`src/rtl/bus_timer.sv`:
```
// Memory-mapped 16-bit interval timer on the 65C02 bus: 8-byte register window,
// RDY-driven wait states, registered read data and a level IRQ on underflow.
module bus_timer #(
    parameter logic [15:0] BASE        = 16'hFE00,
    parameter int unsigned WAIT_STATES = 1
) (
    input  logic        clk,
    input  logic        RST_N,
    input  logic [15:0] AD,
    input  logic [7:0]  DO,
    input  logic        WE,
    output logic        RDY,
    output logic [7:0]  RD_DATA,
    output logic        RD_VALID,
    output logic        IRQ
);

    localparam logic [3:0] WS = 4'(WAIT_STATES);

    localparam logic [2:0] OFF_CNT_LO = 3'd0;
    localparam logic [2:0] OFF_CNT_HI = 3'd1;
    localparam logic [2:0] OFF_RLD_LO = 3'd2;
    localparam logic [2:0] OFF_RLD_HI = 3'd3;
    localparam logic [2:0] OFF_CTRL   = 3'd4;
    localparam logic [2:0] OFF_STATUS = 3'd5;
    localparam logic [2:0] OFF_PSC    = 3'd6;

    logic [3:0]  wcnt_q,    wcnt_d;
    logic [15:0] cnt_q,     cnt_d;
    logic [7:0]  snap_q,    snap_d;
    logic [7:0]  rld_lo_q,  rld_lo_d;
    logic [7:0]  rld_hi_q,  rld_hi_d;
    logic [7:0]  psc_q,     psc_d;
    logic [7:0]  pcnt_q,    pcnt_d;
    logic        en_q,      en_d;
    logic        auto_q,    auto_d;
    logic        ie_q,      ie_d;
    logic        if_q,      if_d;
    logic [7:0]  rd_data_q, rd_data_d;
    logic        rd_valid_q, rd_valid_d;
    logic        irq_q,     irq_d;

    logic       hit;
    logic       commit;
    logic       wr_en;
    logic       rd_en;
    logic [2:0] off;
    logic       wr_rld_hi;
    logic       wr_ctrl;
    logic       wr_status;
    logic       ctrl_kill;
    logic       tick;
    logic       tick_eff;
    logic       underflow;
    logic [7:0] rd_mux;

    function automatic logic [7:0] read_reg(
        input logic [2:0]  sel,
        input logic [15:0] cnt,
        input logic [7:0]  snap,
        input logic [7:0]  rld_lo,
        input logic [7:0]  rld_hi,
        input logic        en,
        input logic        auto_rl,
        input logic        ie,
        input logic        irq_flag,
        input logic [7:0]  psc
    );
        logic [7:0] v;
        v = 8'h00;
        case (sel)
            OFF_CNT_LO: v = cnt[7:0];
            OFF_CNT_HI: v = snap;
            OFF_RLD_LO: v = rld_lo;
            OFF_RLD_HI: v = rld_hi;
            OFF_CTRL:   v = {5'b0, ie, auto_rl, en};
            OFF_STATUS: v = {en, 6'b0, irq_flag};
            OFF_PSC:    v = psc;
            default:    v = 8'h00;
        endcase
        return v;
    endfunction

    always_comb begin
        hit       = (AD[15:3] == BASE[15:3]);
        RDY       = ~hit | (wcnt_q == WS);
        commit    = hit & RDY;
        wr_en     = commit & WE;
        rd_en     = commit & ~WE;
        off       = AD[2:0];
        wr_rld_hi = wr_en & (off == OFF_RLD_HI);
        wr_ctrl   = wr_en & (off == OFF_CTRL);
        wr_status = wr_en & (off == OFF_STATUS);
        // A reload load or an EN-clearing CTRL write on a tick edge takes precedence over the tick.
        ctrl_kill = wr_ctrl & ~DO[0];
        tick      = en_q & (pcnt_q == psc_q);
        tick_eff  = tick & ~wr_rld_hi & ~ctrl_kill;
        underflow = tick_eff & (cnt_q == 16'd0);
        rd_mux    = read_reg(off, cnt_q, snap_q, rld_lo_q, rld_hi_q,
                             en_q, auto_q, ie_q, if_q, psc_q);
    end

    always_comb begin
        wcnt_d     = RDY ? 4'd0 : wcnt_q + 4'd1;
        cnt_d      = cnt_q;
        snap_d     = snap_q;
        rld_lo_d   = rld_lo_q;
        rld_hi_d   = rld_hi_q;
        psc_d      = psc_q;
        pcnt_d     = pcnt_q;
        en_d       = en_q;
        auto_d     = auto_q;
        ie_d       = ie_q;
        if_d       = if_q;
        rd_data_d  = rd_data_q;
        rd_valid_d = rd_en;
        irq_d      = if_q & ie_q;

        if (en_q) begin
            pcnt_d = tick ? 8'd0 : pcnt_q + 8'd1;
        end

        if (tick_eff) begin
            if (cnt_q != 16'd0) begin
                cnt_d = cnt_q - 16'd1;
            end else if (auto_q) begin
                cnt_d = {rld_hi_q, rld_lo_q};
            end else begin
                en_d = 1'b0;
            end
        end

        // Set from underflow is evaluated last so it beats a same-edge STATUS clear.
        if (wr_status && DO[0]) begin
            if_d = 1'b0;
        end
        if (underflow) begin
            if_d = 1'b1;
        end

        if (wr_en) begin
            case (off)
                OFF_RLD_LO: rld_lo_d = DO;
                OFF_RLD_HI: begin
                    rld_hi_d = DO;
                    cnt_d    = {DO, rld_lo_q};
                    pcnt_d   = 8'd0;
                end
                OFF_CTRL: begin
                    en_d   = DO[0];
                    auto_d = DO[1];
                    ie_d   = DO[2];
                    if (DO[0] && !en_q) begin
                        pcnt_d = 8'd0;
                    end
                end
                OFF_PSC: psc_d = DO;
                default: ;
            endcase
        end

        if (rd_en) begin
            rd_data_d = rd_mux;
            if (off == OFF_CNT_LO) begin
                snap_d = cnt_q[15:8];
            end
        end
    end

    always_ff @(posedge clk or negedge RST_N) begin
        if (!RST_N) begin
            wcnt_q     <= 4'd0;
            cnt_q      <= 16'd0;
            snap_q     <= 8'd0;
            rld_lo_q   <= 8'd0;
            rld_hi_q   <= 8'd0;
            psc_q      <= 8'd0;
            pcnt_q     <= 8'd0;
            en_q       <= 1'b0;
            auto_q     <= 1'b0;
            ie_q       <= 1'b0;
            if_q       <= 1'b0;
            rd_data_q  <= 8'd0;
            rd_valid_q <= 1'b0;
            irq_q      <= 1'b0;
        end else begin
            wcnt_q     <= wcnt_d;
            cnt_q      <= cnt_d;
            snap_q     <= snap_d;
            rld_lo_q   <= rld_lo_d;
            rld_hi_q   <= rld_hi_d;
            psc_q      <= psc_d;
            pcnt_q     <= pcnt_d;
            en_q       <= en_d;
            auto_q     <= auto_d;
            ie_q       <= ie_d;
            if_q       <= if_d;
            rd_data_q  <= rd_data_d;
            rd_valid_q <= rd_valid_d;
            irq_q      <= irq_d;
        end
    end

    assign RD_DATA  = rd_data_q;
    assign RD_VALID = rd_valid_q;
    assign IRQ      = irq_q;

endmodule

```
`config.mk`:
```
export PLATFORM = ihp-sg13g2
export DESIGN_NAME = bus_timer
export DESIGN_NICKNAME = d
export VERILOG_FILES = /design/src/rtl/bus_timer.sv
export SDC_FILE = /design/constraint.sdc
export NUM_CORES = 1
export LEC_CHECK = 0
export ABC_AREA = 1
export BUFFER_PORTS_ARGS = -buffer_cell sg13g2_buf_1
export CAP_MARGIN = 0
export CELL_PAD_IN_SITES_DETAIL_PLACEMENT = 2
export CELL_PAD_IN_SITES_GLOBAL_PLACEMENT = 2
export CORE_MARGIN = 22
export CORE_UTILIZATION = 38
export DETAILED_ROUTE_END_ITERATION = 8
export PLACE_DENSITY_LB_ADDON = 0.08
export SYNTH_ARGS = -nofsm -noshare
export SYNTH_HDL_FRONTEND = slang
export SYNTH_SLANG_ARGS = --single-unit
```
`constraint.sdc`:
```
create_clock -name clk -period 2.25 [get_ports clk]
set_clock_uncertainty 0.1 [all_clocks]
set_input_delay 0.225 -clock clk [delete_from_list [all_inputs] [get_ports clk]]
set_output_delay 0.225 -clock clk [all_outputs]
set_load 0.01 [all_outputs]
```
== Word-level counts from Yosys, hierarchy flattened ==
Cells that the tools add are included.
Word-level totals
  output and inout port bits: 11
  bits in registers: 74
  input port bits: 27
  logic and storage cells: 75
Cells by class
  $add $sub $neg: 3
  bitwise logic cells: 18
  muxes and demuxes: 19
  reductions and logical operators: 12
  equality and inequality tests: 9
Operators with widths (count)
  two-way mux 16 bit: 5
  case mux 8 bit (7 select lines): 1
  two-way mux 8 bit: 4
  logical NOT 16 bit: 1
  case mux 8 bit (2 select lines): 1
  nonzero test 16 bit: 1
  subtractor 16 x 1 -> 16 bit, second input constant: 1
  equality test 13 bit, second input constant: 1
  bitwise AND 1 bit: 12
  AND reduction 2 bit: 5
  equality test 3 bit, second input constant: 3
  adder 8 x 1 -> 8 bit, second input constant: 1
  equality test 8 bit: 1
  two-way mux 1 bit: 7
  equality test 3 x 2 -> 1 bit, second input constant: 2
  NOT 1 bit: 5
  adder 4 x 1 -> 4 bit, second input constant: 1
  equality test 4 x 1 -> 1 bit, second input constant: 1
  two-way mux 4 bit: 1
  equality test 3 x 1 -> 1 bit, second input constant: 1
  logical NOT 3 bit: 1
  logical AND 1 bit: 2
  nonzero test 2 bit: 1
  logical NOT 1 bit: 1
  bitwise OR 1 bit: 1

== Longest topological paths before layout ==
  word-level depth: 12
  depth in mapped cells: 16
  depth with buffers taken out: 14

== Worst setup path after synthesis ==
No wires, ideal clock.
  kind: reg-to-reg
  start: register cnt_q[0]
  end: register cnt_q[0]
  cell stages (with the launch flop): 12
  setup time: 0.118 ns
  path slack: 0.474 ns
  period minus slack after synthesis: 1.776 ns
  data required time: 2.032 ns
  path buffers: 1
  arrival: 1.558 ns
  cell sequence: dfrbpq_1 nor2_2 nand4_1 nor3_2 nand3_1 nor3_2 nand3_1 nor3_2 nand2_2 buf_8 a21oi_2 nor2b_1
Between the ends
  cells in the longest elaborated chain, start to end: 5
  elaborated cells on any way between the ends: 7
  those cells by class: 1 x add/sub; 5 x mux; 1 x reduce/logical
Ends and longest elaborated chain
  from (decl): line 29  | logic [15:0] cnt_q, cnt_d;
  from (signal assigned): line 188  | cnt_q <= cnt_d;
  subtractor 16 x 1 -> 16 bit, or another cell as far along: line 125  | cnt_d = cnt_q - 16'd1;
  two-way mux 16 bit: line 124  | if (cnt_q != 16'd0) begin
  two-way mux 16 bit (*): line 123  | if (tick_eff) begin
  two-way mux 16 bit: line 142  | case (off)
  two-way mux 16 bit (*): line 141  | if (wr_en) begin
  via cnt_d[0]: line 29
The timed path passes the listed nets; every way through them passes the cells marked *.
A chain may end at the register's enable or synchronous reset.

== Worst setup path after layout ==
  start: register wcnt_q[0]
  end: register cnt_q[1]
Between the ends
  cells in the longest elaborated chain, start to end: 11
  elaborated cells on any way between the ends: 14
  those cells by class: 1 x eq/ne; 3 x mux; 10 x bitwise
Ends and longest elaborated chain
  from (decl): line 28  | logic [3:0] wcnt_q, wcnt_d;
  from (signal assigned): line 187  | wcnt_q <= wcnt_d;
  equality test 4 x 1 -> 1 bit (*): line 86  | RDY = ~hit | (wcnt_q == WS);
  bitwise OR 1 bit (*): line 86
  bitwise AND 1 bit (*): line 87  | commit = hit & RDY;
  bitwise AND 1 bit (*): line 88  | wr_en = commit & WE;
  bitwise AND 1 bit, on equally long branches: line 91, 92
  NOT 1 bit or bitwise AND 1 bit (tied branches): line 97, 95
  bitwise AND 1 bit or NOT 1 bit (tied branches): line 97  | tick_eff = tick & ~wr_rld_hi & ~ctrl_kill;
  bitwise AND 1 bit: line 97
  two-way mux 16 bit: line 123
  two-way mux 16 bit: line 142
  two-way mux 16 bit (*): line 141
  via cnt_d[1]: line 29
Marked as above.

==> run_results.csv <==
group,metric,value,unit
status,violations,"max-fanout violations",
grt,grt_start_max_net_pins,17,
finish,drive_above_1_share,0.0608,
timing,slew_headroom,0.732,
synthesis,syn_avg_cell_area,14.5,um^2
synthesis,ys_seq_area_frac,0.499,
synthesis,synth_ff_type,"dfrbpq_1",
timing,setup-tns-final,0,ns
cts,clock_path_buffers,2,
floorplan,rows,36,
place,place_hpwl,15.0,mm
synthesis,ys_ff_latch,74,
grt,grt_pass1_wl,28.8,mm
floorplan,pin_count,38,
timing,setup_viol,0,
hold_path,hp-class,"input port to flip-flop",
cts,clkSlewWorstSetupHoldPaths,0.03,ns
finish,instances_no_fill,592,
grt,grt_overflow,0,
floorplan,nWellTaps,0,
finish,multiInputGateArea,3180,um^2
timing,timing.final.crit_share,0.897,
worst_setup_path,end_kind,"flip-flop",
floorplan,core_area,18700,um^2
power,p_per_area,334,nW/um^2
timing,tightest_slew,0.672,ns
worst_setup_path,path_max_fanout,8,
synthesis,yosys.area.top_type,"dfrbpq_1",
grt,grt_usage,0.0781,
floorplan,die_x,182,um
cts,cts_made_buffers,17,
detailed_routing,via_per_inst,6.30,
cts,cts_max_level,4,
grt,antenna_found_initial,0,
timing,drv_fanout,1,
finish,seq_area,3630,um^2
timing,grt_setup_unrepaired,"false",
synthesis,synth_area,7260,um^2
timing,holdWs,0.0190,ns
detailed_routing,vias,3727,
synthesis,postSynthCellCount,501,
detailed_routing,drc_errors,0,
place,dp.cells,565,
timing,fmax,495,MHz
detailed_routing,drtPass1Iterations,4,
worst_setup_path,critPathRequiredTime,2.37,ns
cts,clock-root-buffer,"buf_4",
floorplan,initial_utilization,0.387,
timing,hold_viol_final,0,
power,peakVddDrop,5.49,mV
synthesis,synth_top_area_frac,0.499,
finish,area_growth,13.3,%
detailed_routing,wl,18.8,mm
finish,nFillCells,1275,
worst_setup_path,cp-start-kind,"flip-flop",
finish,nets,615,
cts,clock-sinks,74,
status,run_status,"finished with violations",
floorplan,dieArea,33200,um^2
grt,grt_pass1_vias,4096,
detailed_routing,wl_per_cell,31.7,um
floorplan,die_h,182,um
worst_setup_path,path_class,"flip-flop to flip-flop",
timing,finalMaxSlewViolations,0,
power,p_total,2.74,mW
flow_run,max_cap_viol_count,0,
place,gp_congestion,0.500,
synthesis,yosys.cell_types.count,28,
synthesis,synthesis.nets,528,
detailed_routing,ant_nets,0,
synthesis,synth_area_leaders,"dfrbpq_1 50%, nand2_1 8.6%, o21ai_1 7.2%",
place,portBuffers,37,
synthesis,yosys_warnings,1,
power,power_leakage,674,nW
cts,cts_tree,"done",
detailed_routing,drtIter0Drc,206,
timing,finalCriticalPeriod,2.02,ns
finish,num_antenna_cells,0,
cts,cts_resized,0,
cts,clkLatencyLatePin,0.35,ns
worst_setup_path,worstPathArrival,2.14,ns
cell usage in the layout (no fill, tap or decap), types with 6 or more instances in the layout:
cell | Yosys | layout
a21oi_1 | 34 | 34
a22oi_1 | 15 | 15
buf_1 | 14 | 77
buf_8 | 1 | 17
dfrbpq_1 | 74 | 74
inv_1 | 56 | 62
nand2_1 | 86 | 86
nand2b_1 | 9 | 9
nand3_1 | 19 | 19
nand4_1 | 6 | 6
nor2_1 | 45 | 45
nor2_2 | 9 | 9
nor2b_1 | 14 | 14
nor3_1 | 23 | 23
o21ai_1 | 58 | 58
xnor2_1 | 9 | 9
path summary, 6_finish.rpt:
kind | cells after the start | startpoint | slack [ns] | end
setup reg to reg | 11 | wcnt_q[0]$_DFF_PN0_ | 0.23 | cnt_q[1]$_DFF_PN0_
hold reg to reg | 2 | if_q$_DFFE_PN0P_ | 0.19 | IRQ$_DFF_PN0_
min in group asynchronous | 1 | RST_N | 0.14 | pcnt_q[3]$_DFF_PN0_
setup / recovery | 11 | wcnt_q[0]$_DFF_PN0_ | 0.23 | cnt_q[1]$_DFF_PN0_
max in group asynchronous | 3 | RST_N | 1.37 | snap_q[3]$_DFFE_PN0P_
hold / removal | 3 | DO[6] | 0.02 | psc_q[6]$_DFFE_PN0P_
routing by layer:
| metal | global-route usage | routed length, um |
|---|---|---|
| Metal2 | 0.203 | 10300 |
| Metal4 | 0.00109 | 436 |
| Metal3 | 0.118 | 8020 |
| Metal5 | 0 | 14 |
metrics by stage:
stage               cell area [um^2]   util  setup WS [ns]
finish                          8230  0.439          0.232
floorplan                       7260      -          0.474
global route                    8230  0.439        0.00804
CTS                             8210  0.438          0.196
detailed placement              7740  0.413         0.0824
global placement                7740  0.413          0.140
cell type report:
type                    instances  share of cell area
clock buffers                  17              0.0476
clock inverters                 6             0.00397
inverters                      57              0.0379
multi-input cells             353               0.386
flip-flops and latches         74               0.441
repair buffers                 85              0.0834
timing repair:
action / CTS / global route
endpoints found under the hold margin: 5 / 1
setup buffers: 0 / 0
hold buffers: 3 / 1
synth_stat cells, types with 3 or more instances:
| master | n |
|---|---|
| buf_1 | 14 |
| dfrbpq_1 | 74 |
| nand2_1 | 86 |
| a21o_1 | 5 |
| nor2b_1 | 14 |
| nor2_2 | 9 |
| nand4_1 | 6 |
| nor2_1 | 45 |
| a221oi_1 | 3 |
| o21ai_1 | 58 |
| a22oi_1 | 15 |
| nand2b_1 | 9 |
| nor3_2 | 3 |
| a21oi_1 | 34 |
| and3_1 | 4 |
| inv_1 | 56 |
| xnor2_1 | 9 |
| and2_1 | 3 |
| xor2_1 | 4 |
| nor3_1 | 23 |
| nand3_1 | 19 |
sequential cells by signal, summed over array words and instances (netlist names):
name      cells
snap_q        8
pcnt_q        8
ie_q          1
RD_VALID      1
wcnt_q        4
rld_hi_q      8
psc_q         8
auto_q        1
cnt_q        16
RD_DATA       8
if_q          1
en_q          1
IRQ           1
rld_lo_q      8
critical path, stage by stage (launching register included):
cell,delay [ns]
dfrbpq_1,0.21
inv_1,0.04
nor4_1,0.22
nand3_1,0.36
nor3_1,0.16
nor2_1,0.14
nor2_1,0.21
buf_2,0.19
nand2_1,0.07
o21ai_1,0.05
a21oi_1,0.06
nor2b_1,0.09
cell families (layout without fill, tap and decap cells):
kind of cell | after synthesis | after routing | synth area share
buf+inv | 74 | 165 | 0.0627
xor+xnor | 13 | 13 | 0.0260
simple gates | 223 | 223 | 0.255
mux | 1 | 1 | 0.00250
flops | 74 | 74 | 0.499
compound gates | 116 | 116 | 0.154
where the power goes:
group          total [mW]  switching [mW]  internal, mW
Sequential           1.74         0.00250          1.74
Combinational      0.0784          0.0522        0.0262
Clock               0.928           0.382         0.544
Power figures use the tool's default switching activity.
